===== src/rtl/frame_loader_pkg.sv =====
// Shared frame geometry defaults and the loader FSM encoding, used by the
// frame loader and the display path.
package frame_loader_pkg;

  localparam int IMG_W_DEF  = 300;
  localparam int IMG_H_DEF  = 200;
  localparam int ADDR_W_DEF = 16;
  localparam int PIX_W_DEF  = 12;

  typedef enum logic [2:0] {
    ST_IDLE = 3'd0,
    ST_HI   = 3'd1,
    ST_LO   = 3'd2,
    ST_WR   = 3'd3,
    ST_DONE = 3'd4
  } state_t;

endpackage


===== src/rtl/frame_loader.sv =====
// Streams byte pairs into 4:4:4 pixels and writes them linearly into the
// frame memory, one pixel per three clocks at best.
module frame_loader
  import frame_loader_pkg::*;
#(
  parameter int IMG_W  = IMG_W_DEF,
  parameter int IMG_H  = IMG_H_DEF,
  parameter int ADDR_W = ADDR_W_DEF,
  parameter int PIX_W  = PIX_W_DEF
) (
  input  logic              clk,
  input  logic              reset,
  input  logic              start,
  input  logic              abort,
  input  logic [7:0]        s_data,
  input  logic              s_valid,
  output logic              s_ready,
  output logic              mem_en,
  output logic              mem_we,
  output logic [ADDR_W-1:0] mem_addr,
  output logic [PIX_W-1:0]  mem_din,
  output logic              busy,
  output logic              done
);

  localparam logic [ADDR_W-1:0] LAST_ADDR = ADDR_W'(IMG_W * IMG_H - 1);

  state_t            state_q, state_d;
  logic [ADDR_W-1:0] cnt_q, cnt_d;
  logic [ADDR_W-1:0] addr_q, addr_d;
  logic [PIX_W-1:0]  din_q, din_d;
  logic [7:0]        hi_q, hi_d;
  logic              xfer;

  // Every output is a decode of registered state, so none can glitch on inputs.
  assign s_ready  = (state_q == ST_HI) || (state_q == ST_LO);
  assign mem_en   = (state_q == ST_WR);
  assign mem_we   = (state_q == ST_WR);
  assign busy     = (state_q != ST_IDLE);
  assign done     = (state_q == ST_DONE);
  assign mem_addr = addr_q;
  assign mem_din  = din_q;
  assign xfer     = s_valid & s_ready;

  always_comb begin
    state_d = state_q;
    cnt_d   = cnt_q;
    addr_d  = addr_q;
    din_d   = din_q;
    hi_d    = hi_q;
    if (abort) begin
      state_d = ST_IDLE;
    end else begin
      case (state_q)
        ST_IDLE: begin
          if (start) begin
            cnt_d   = '0;
            state_d = ST_HI;
          end
        end
        ST_HI: begin
          if (xfer) begin
            hi_d    = s_data;
            state_d = ST_LO;
          end
        end
        ST_LO: begin
          // Address/data are latched here so they stay stable after WR.
          if (xfer) begin
            addr_d  = cnt_q;
            din_d   = PIX_W'({hi_q, s_data[3:0]});
            state_d = ST_WR;
          end
        end
        ST_WR: begin
          if (cnt_q == LAST_ADDR) begin
            state_d = ST_DONE;
          end else begin
            cnt_d   = cnt_q + 1'b1;
            state_d = ST_HI;
          end
        end
        ST_DONE: state_d = ST_IDLE;
        default: state_d = ST_IDLE;
      endcase
    end
  end

  always_ff @(posedge clk or negedge reset) begin
    if (!reset) begin
      state_q <= ST_IDLE;
      cnt_q   <= '0;
      addr_q  <= '0;
      din_q   <= '0;
      hi_q    <= '0;
    end else begin
      state_q <= state_d;
      cnt_q   <= cnt_d;
      addr_q  <= addr_d;
      din_q   <= din_d;
      hi_q    <= hi_d;
    end
  end

endmodule


===== config.mk =====
export PLATFORM = asap7
export DESIGN_NAME = frame_loader
export DESIGN_NICKNAME = d
export VERILOG_FILES = /design/src/rtl/frame_loader_pkg.sv /design/src/rtl/frame_loader.sv
export SDC_FILE = /design/constraint.sdc
export NUM_CORES = 1
export LEC_CHECK = 0
export BUFFER_PORTS_ARGS = -buffer_cell BUFx2_ASAP7_75t_R
export CAP_MARGIN = 10
export CORE_AREA = 1 1 12.9 13.1
export CORNER = WC
export DETAILED_ROUTE_END_ITERATION = 16
export DIE_AREA = 0 0 13.9 14.1
export PLACE_DENSITY = 0.55
export SKIP_LAST_GASP = 1
export SLEW_MARGIN = 20
export SYNTH_ARGS = -nofsm -noshare
export SYNTH_HDL_FRONTEND = slang
export SYNTH_SLANG_ARGS = --single-unit

===== constraint.sdc =====
# times in ps, capacitances in fF
create_clock -name clk -period 1480 [get_ports clk]
set_input_delay 444 -clock clk [delete_from_list [all_inputs] [get_ports clk]]
set_output_delay 444 -clock clk [all_outputs]
set_load 5 [all_outputs]

[Word level (Yosys, flattened, before mapping)]
Cells that the tools add are included.
Word-level totals
  flip-flop bits (word level): 55
  bits of input ports: 13
  output and inout bits: 33
  word-level logic and storage cells: 35
Operators by class
  add/sub/neg operators: 1
  eq/ne operators: 10
  multiplexer cells: 9
  bitwise operators: 2
  reductions and logical operators: 8
Operator list (number)
  $mux W16: 2
  $pmux W16 S2: 1
  $add A16 B1 Y16 const B: 1
  $eq A16 B16 Y1 const B: 1
  $mux W3: 5
  $pmux W3 S4: 1
  $ne A3 B3 Y1 const B: 3
  $reduce_and A3 Y1: 3
  $eq A3 B2 Y1 const B: 2
  $ne A2 B2 Y1 const B: 2
  $reduce_and A4 Y1: 1
  $eq A3 B1 Y1 const B: 1
  $eq A3 B3 Y1 const B: 1
  $logic_not A3 Y1: 1
  $reduce_bool A3 Y1: 1
  $reduce_bool A2 Y1: 1
  $and A1 B1 Y1: 1
  $logic_or A1 B1 Y1: 1
  $not A1 Y1: 1

[Depth between registers and ports, before layout]
Gate-level depths: netlist of the first run.
  word-level depth: 6
  mapped depth: 8

[Least setup slack after synthesis of the first run]
Ideal clock, no wire load.
  path kind: reg2out
  start: register state_q[1]
  end: output port mem_we
  arrival: 317.4 ps
  slack: 718.6 ps
  stages on the path, launching flop included: 6
  buffers on the path: 2
  path through: DFFASRHQNx1 -> BUFx2 -> NOR2x1 -> NAND2x1 -> INVx1 -> BUFx2
On the way
  cells in the longest elaborated chain, start to end: 1
RTL lines
  start, declared: line frame_loader.sv:28  | state_t state_q, state_d;
  start signal, assigned: line frame_loader.sv:97  | state_q <= state_d;
  $eq A3 B2 Y1
  end, declared: line frame_loader.sv:19  | output logic mem_we,
No other way between the ends.

[Final worst setup path of the first run]
  start: register state_q[1]
  end: output port mem_we
On the way
  cells in the longest elaborated chain, start to end: 1
RTL lines
  $eq A3 B2 Y1: line frame_loader.sv:38  | assign mem_we = (state_q == ST_WR);
No other way between the ends.

==> results of run 1 <==
[cell usage in the layout (no fill, tap or decap), drive strengths merged]
cell,count
AOI21,3
AND5,7
AO31,2
DFFASRHQN,55
OR4,12
AND3,6
OR3,10
BUF,58
NAND2,39
TIEHI,55
OAI21,4
AOI211,1
OR5,4
NOR3,1
INV,51
OA21,33
OR2,1
AND2,18
XOR2,2
OA211,3
NOR2,8
AND4,2
AO221,1
NAND3,1
AO21,14
[layout make-up]
cell class	instances	area share
well taps	88	0.0513
inverters	51	0.0446
clock buffers	8	0.0172
tie cells	55	0.0481
flip-flops and latches	55	0.417
multi-input cells	172	0.345
repair buffers	50	0.0770
[flip-flops by register name, summed over array words and instances (netlist names)]
| signal | cells |
|---|---|
| cnt_q | 16 |
| mem_addr | 16 |
| state_q | 3 |
| hi_q | 8 |
| mem_din | 12 |
[Yosys cell counts, types with 2 or more instances]
cell	n	share of area
AND2x2	18	0.038
AND3x1	6	0.013
AND4x1	2	0.0049
AND5x1	7	0.020
AO21x1	13	0.027
AO31x2	2	0.011
AOI21x1	3	0.0084
BUFx2	12	0.021
DFFASRHQNx1	55	0.50
INVx1	51	0.054
NAND2x1	39	0.082
NOR2x1	8	0.017
OA211x2	3	0.0084
OA21x2	33	0.081
OAI21x1	4	0.011
OR3x1	10	0.021
OR4x1	5	0.012
OR4x2	7	0.020
OR5x2	3	0.0095
XOR2x2	2	0.0077
[layer usage]
metal	vias up	GRT usage	share of wire
M7	-	0	0
M6	0	0	0
M5	0	0.0214	0.041
M4	33	0.0134	0.070
M3	159	0.0997	0.47
M2	1626	0.124	0.42
M1	1099	-	-
[logic make-up (layout without fill, tap and decap cells)]
group	count (synthesis)	count (layout)	synth area share
and+or+nand+nor	109	109	0.250
buffers and inverters	65	109	0.0805
AOI/OAI and AO/OA	61	61	0.158
DFF	55	55	0.503
xor gates and xnor gates	2	2	0.00774
other	1	55	0.00105
[stage by stage]
step | hold slack (ps) | setup WS [ps] | total power, mW | util
6_report | 99.0 | 606 | 0.130 | 0.356
5_1_grt | 99.0 | 583 | 0.135 | 0.356
4_1_cts | 98.2 | 605 | 0.131 | 0.353
3_5_place_dp | 99.8 | 697 | 0.113 | 0.347
3_3_place_gp | 98.6 | 696 | 0.112 | 0.347
2_1_floorplan | 88.9 | 719 | 0.0982 | -
[worst reg2reg max path, stage delays in order (launching register included)]
cell and delay, ps:
DFFASRHQNx1 128, OR4x1 86, OR5x2 106, OR3x1 96, NAND2x1 43, OA211x2 47
[where the power goes]
group / switching (mW) / leakage [nW] / internal [mW]
clock network: 0.0103 / 14.4 / 0.00804
logic: 0.0323 / 307 / 0.0252
registers: 0.00695 / 126 / 0.0464
[worst max-delay path by stage]
stage | from | endpoint | slack (ps) | cells after the start
6_report | state_q[1]$_DFFE_PN0P_ | mem_we | 606 | 4
5_1_grt | state_q[1]$_DFFE_PN0P_ | mem_we | 583 | 4
4_1_cts | state_q[1]$_DFFE_PN0P_ | mem_we | 605 | 4
3_5_place_dp | s_valid | mem_addr[8]$_DFFE_PN0P_ | 697 | 6
3_3_place_gp | s_valid | mem_addr[14]$_DFFE_PN0P_ | 696 | 6
2_1_floorplan | state_q[1]$_DFFE_PN0P_ | mem_we | 719 | 5
==> run metrics, run 1 <==
largest net degree at the start of global routing 35; M4 WL 57 um; launching point of the worst reg2reg path cnt_q[0]$_DFFE_PN0P_; clk buf depth 2; Die W 13.9 um; Die ar. 196 um2; Mapped Cells 293; Routed M2 length 341 um; CP max-delay cell DFFASRHQNx1; vias in the first global route 2,705; Crit path max-delay family flip-flops; area delta synth->final 20.6%; r2r setup slk 949 ps; share of cells above drive strength 1 0.327; status finished clean; postcts setup bufs 0; worst reg2reg path depth 5; Antenna Cells 0; Max-slew headroom 0.299; dpl hpwl 590 um; YS warnings 1; DR WL M3 380 um; worst hold endpoint cnt_q[12]$_DFFE_PN0P_; GRT Overall Usage 0.0527; setup violators final 0; CP cell instances NOR2x1 > NAND2x1 > INVx1 > BUFx2; CTS buffer count 5; critical path class reg -> out; dpl cell area 48.8 um2; Finished Layout Cells 479; drt total wl 813 um; Unique masters post-synth 30; H-tree depth 2; vias per cell 6.09; CTS sink cnt 55; first-pass GRT wire length 1340 um; GRT Residual Overflow 0; Critical Path Start Type flip-flop; # port buffers 45; DRC violations left 0; Arr. time, crit path 430 ps; gpl congestion 0.546; Async SR Flop Fraction 1.00; VDD IR max 0.482 mV; minimum clock period after layout 874 ps; synthesized area 41.5 um2; core area 140 um2; Sequential Area 20.8 um2; pin slew with the least headroom to its limit 224 ps; Main synth FF type DFFASRHQNx1; sequential area share after synthesis 0.503; data required time of the worst path 1036 ps; Initial Util 0.295; setup TNS 0 ps; Fillers 713; First DRT Iteration DRCs 55; fmax 1.14 GHz; Final ANT Viol Nets 0; routed via count 2,917; Synth Area per Inst 0.142 um2; Hold WC Path Type reg -> reg; worst skew pair latency 86 ps; Clk pin slew, worst setup/hold paths 43 ps; post-route cell area 50.0 um2; CP peak stage delay 137 ps; nets 403; I/O pin cnt 46; CP bufs+invs 2; register bit total from synthesis 55; FF-to-FF End cnt_q[2]$_DFFE_PN0P_; final slew viol count 0; post-CTS sizing 0; DR WL/cell 1.70 um; Core Rows 44; PD cells 2600 nW/um2; Pleak 447 nW; MaxCap Viol Count 0; clk_skew 6.30 ps; RSZ-0062 raised after global routing no; Final Hold Vio Count 0; Post-CTS Hold Buffers 0; area of the multi-input gates 17.2 um2; hold path depth 1; hold path start cnt_q[12]$_DFFE_PN0P_; Inst Count DP 469; CTS tree built; die height 14.1 um; critical path endpoint category output port; Critical Path Fanout Max 8; First-pass DRT Iterations 4; final clock period utilization by the worst path 0.591; clock root cell BUFx4
Note: power is estimated with default switching activity, not from simulation.
==> run 2, diff against run 1 <==
--- a/config.mk
+++ b/config.mk
@@ -11,7 +11,7 @@
 export CORNER = WC
 export DETAILED_ROUTE_END_ITERATION = 16
 export DIE_AREA = 0 0 13.9 14.1
-export PLACE_DENSITY = 0.55
+export PLACE_DENSITY = 0.56
 export SKIP_LAST_GASP = 1
 export SLEW_MARGIN = 20
 export SYNTH_ARGS = -nofsm -noshare
==> constraint.sdc (replaced) <==
# times in ps, capacitances in fF
create_clock -name clk -period 750 [get_ports clk]
set_input_delay 225 -clock clk [delete_from_list [all_inputs] [get_ports clk]]
set_output_delay 225 -clock clk [all_outputs]
set_load 5 [all_outputs]
==> run 2 against run 1 <==
Utilization fell by 0.18 points. Flip-flop and latch count did not move. Routed wire length fell by 3.0%. Clock power rose by 70%. Setup slack got worse by 510 ps. Final cell count fell by 0.21%. Clock skew fell by 0.25 ps. Sequential share of layout area rose by 0.21 points. Largest power group unchanged.
==> run metrics, run 2 (synthesis gave the netlist of run 1 again) <==
first-pass GRT wire length 1290 um (-3.4%); Final ANT Viol Nets 0 (unchanged); DR WL M3 366 um (-3.7%); Die ar. 196 um2 (unchanged); Die W 13.9 um (unchanged); Pleak 442 nW (-1.1%); hold path depth 1 (unchanged); data required time of the worst path 525 ps (-511 ps); post-CTS sizing 0 (unchanged); CTS sink cnt 55 (unchanged); vias in the first global route 2,664 (-1.5%); First-pass DRT Iterations 4 (unchanged); pin slew with the least headroom to its limit 226 ps (+1.60 ps); pre-CTS WS 186 ps (-511 ps); Max-slew headroom 0.294 (-0.00499); Final Hold Vio Count 0 (unchanged); Inst Count DP 471 (+0.43%); Initial Util 0.295 (unchanged); Critical Path Start Type flip-flop; # port buffers 45 (unchanged); setup TNS 0 ps (unchanged); PD cells 5030 nW/um2 (+94%); critical path class reg -> out; launching point of the worst reg2reg path cnt_q[0]$_DFFE_PN0P_; RSZ-0062 raised after global routing no; most frequent cells in the layout DFFASRHQNx1, TIEHIx1, INVx1, BUFx2, NAND2x1; highest routed layer M5; setup violators final 0 (unchanged); largest net degree at the start of global routing 33 (-5.7%); worst skew pair latency 85 ps (about the same); clk_skew 6.05 ps (-0.246 ps); Clk pin slew, worst setup/hold paths 43 ps (about the same); GRT Overall Usage 0.0511 (-0.00159); M4 WL 65 um (+14%); First DRT Iteration DRCs 57 (+3.6%); Overall Power 0.250 mW (+93%); Arr. time, crit path 428 ps (-2 ps); worst reg2reg path depth 5 (unchanged); die height 14.1 um (unchanged); dpl hpwl 603 um (+2.3%); Critical Path Fanout Max 8 (unchanged); postcts setup bufs 0 (unchanged); critical path endpoint category output port; Post-CTS Hold Buffers 0 (unchanged); Finished Layout Cells 478 (-0.21%); CTS buffer count 5 (unchanged); final slew viol count 0 (unchanged); drt total wl 789 um (-3.0%); status finished clean; final clock period utilization by the worst path 0.871; area delta synth->final 20.0%; r2r setup slk 224 ps (-725 ps); worst hold endpoint cnt_q[12]$_DFFE_PN0P_; minimum clock period after layout 653 ps; Routed M2 length 325 um (-4.7%); Worst Slack Setup Final 96.9 ps (-509 ps); hold path start cnt_q[12]$_DFFE_PN0P_; MaxCap Viol Count 0 (unchanged); routed via count 2,797 (-4.1%); I/O pin cnt 46 (unchanged); Core Rows 44 (unchanged); nets 403 (unchanged); share of cells above drive strength 1 0.326 (-0.00172); clk buf depth 2 (unchanged); DR WL/cell 1.65 um (-2.7%); CTS tree built; Hold WC Path Type reg -> reg; gpl congestion 0.572 (+4.8%); vias per cell 5.85 (-3.9%); clock root cell BUFx4; Fillers 721 (+1.1%); fmax 1.53 GHz; H-tree depth 2 (unchanged); VDD IR max 0.978 mV (+100%); FF-to-FF End cnt_q[2]$_DFFE_PN0P_; DRC violations left 0 (unchanged); GRT Residual Overflow 0 (unchanged); Antenna Cells 0 (unchanged); core area 140 um2 (unchanged)
[run 2: cell type report]
cell class | count | area [um2] | area share
inverters | 51 | 2.23 | 0.0448
flip-flops and latches | 55 | 20.8 | 0.419
repair buffers | 50 | 3.81 | 0.0765
clock buffers | 6 | 0.583 | 0.0117
clock inverters | 1 | 0.0729 | 0.00147
tie cells | 55 | 2.41 | 0.0484
well taps | 88 | 2.57 | 0.0516
multi-input cells | 172 | 17.2 | 0.346
[run 2: per-stage QoR]
step	area (um2)	utilization	hold WS (ps)
2_1_floorplan	43.8	-	88.9
3_3_place_gp	48.8	0.347	97.7
3_5_place_dp	49.1	0.349	96.6
4_1_cts	49.7	0.354	95.8
5_1_grt	49.7	0.354	98.4
6_report	49.7	0.354	98.1
[run 2: power breakdown]
part           leakage, nW  switching (mW)  total (mW)  internal [mW]
registers              126          0.0137       0.105         0.0916
clock network         10.3          0.0202      0.0312         0.0110
logic                  306          0.0636       0.114         0.0497
[run 2: how the worst max path moves through the flow]
stage / slack (ps) / cells after the start / to / start
6_report: 97 / 4 / mem_we / state_q[1]$_DFFE_PN0P_
5_1_grt: 75 / 4 / mem_we / state_q[1]$_DFFE_PN0P_
4_1_cts: 94 / 4 / mem_we / state_q[1]$_DFFE_PN0P_
3_5_place_dp: 186 / 6 / mem_addr[11]$_DFFE_PN0P_ / s_valid
3_3_place_gp: 182 / 6 / mem_addr[5]$_DFFE_PN0P_ / s_valid
2_1_floorplan: 208 / 5 / mem_we / state_q[1]$_DFFE_PN0P_
[run 2: worst max-delay path, stage by stage (launching register included)]
cell	delay, ps
DFFASRHQNx1	137
NOR2x1	55
NAND2x1	47
INVx1	47
BUFx2	55
[run 2: routing by layer]
layer,GRT usage,up-vias
M1,-,1098
M2,0.116,1515
M3,0.0989,146
M4,0.0162,38
M5,0.0199,0
M6,0,0
M7,0,-
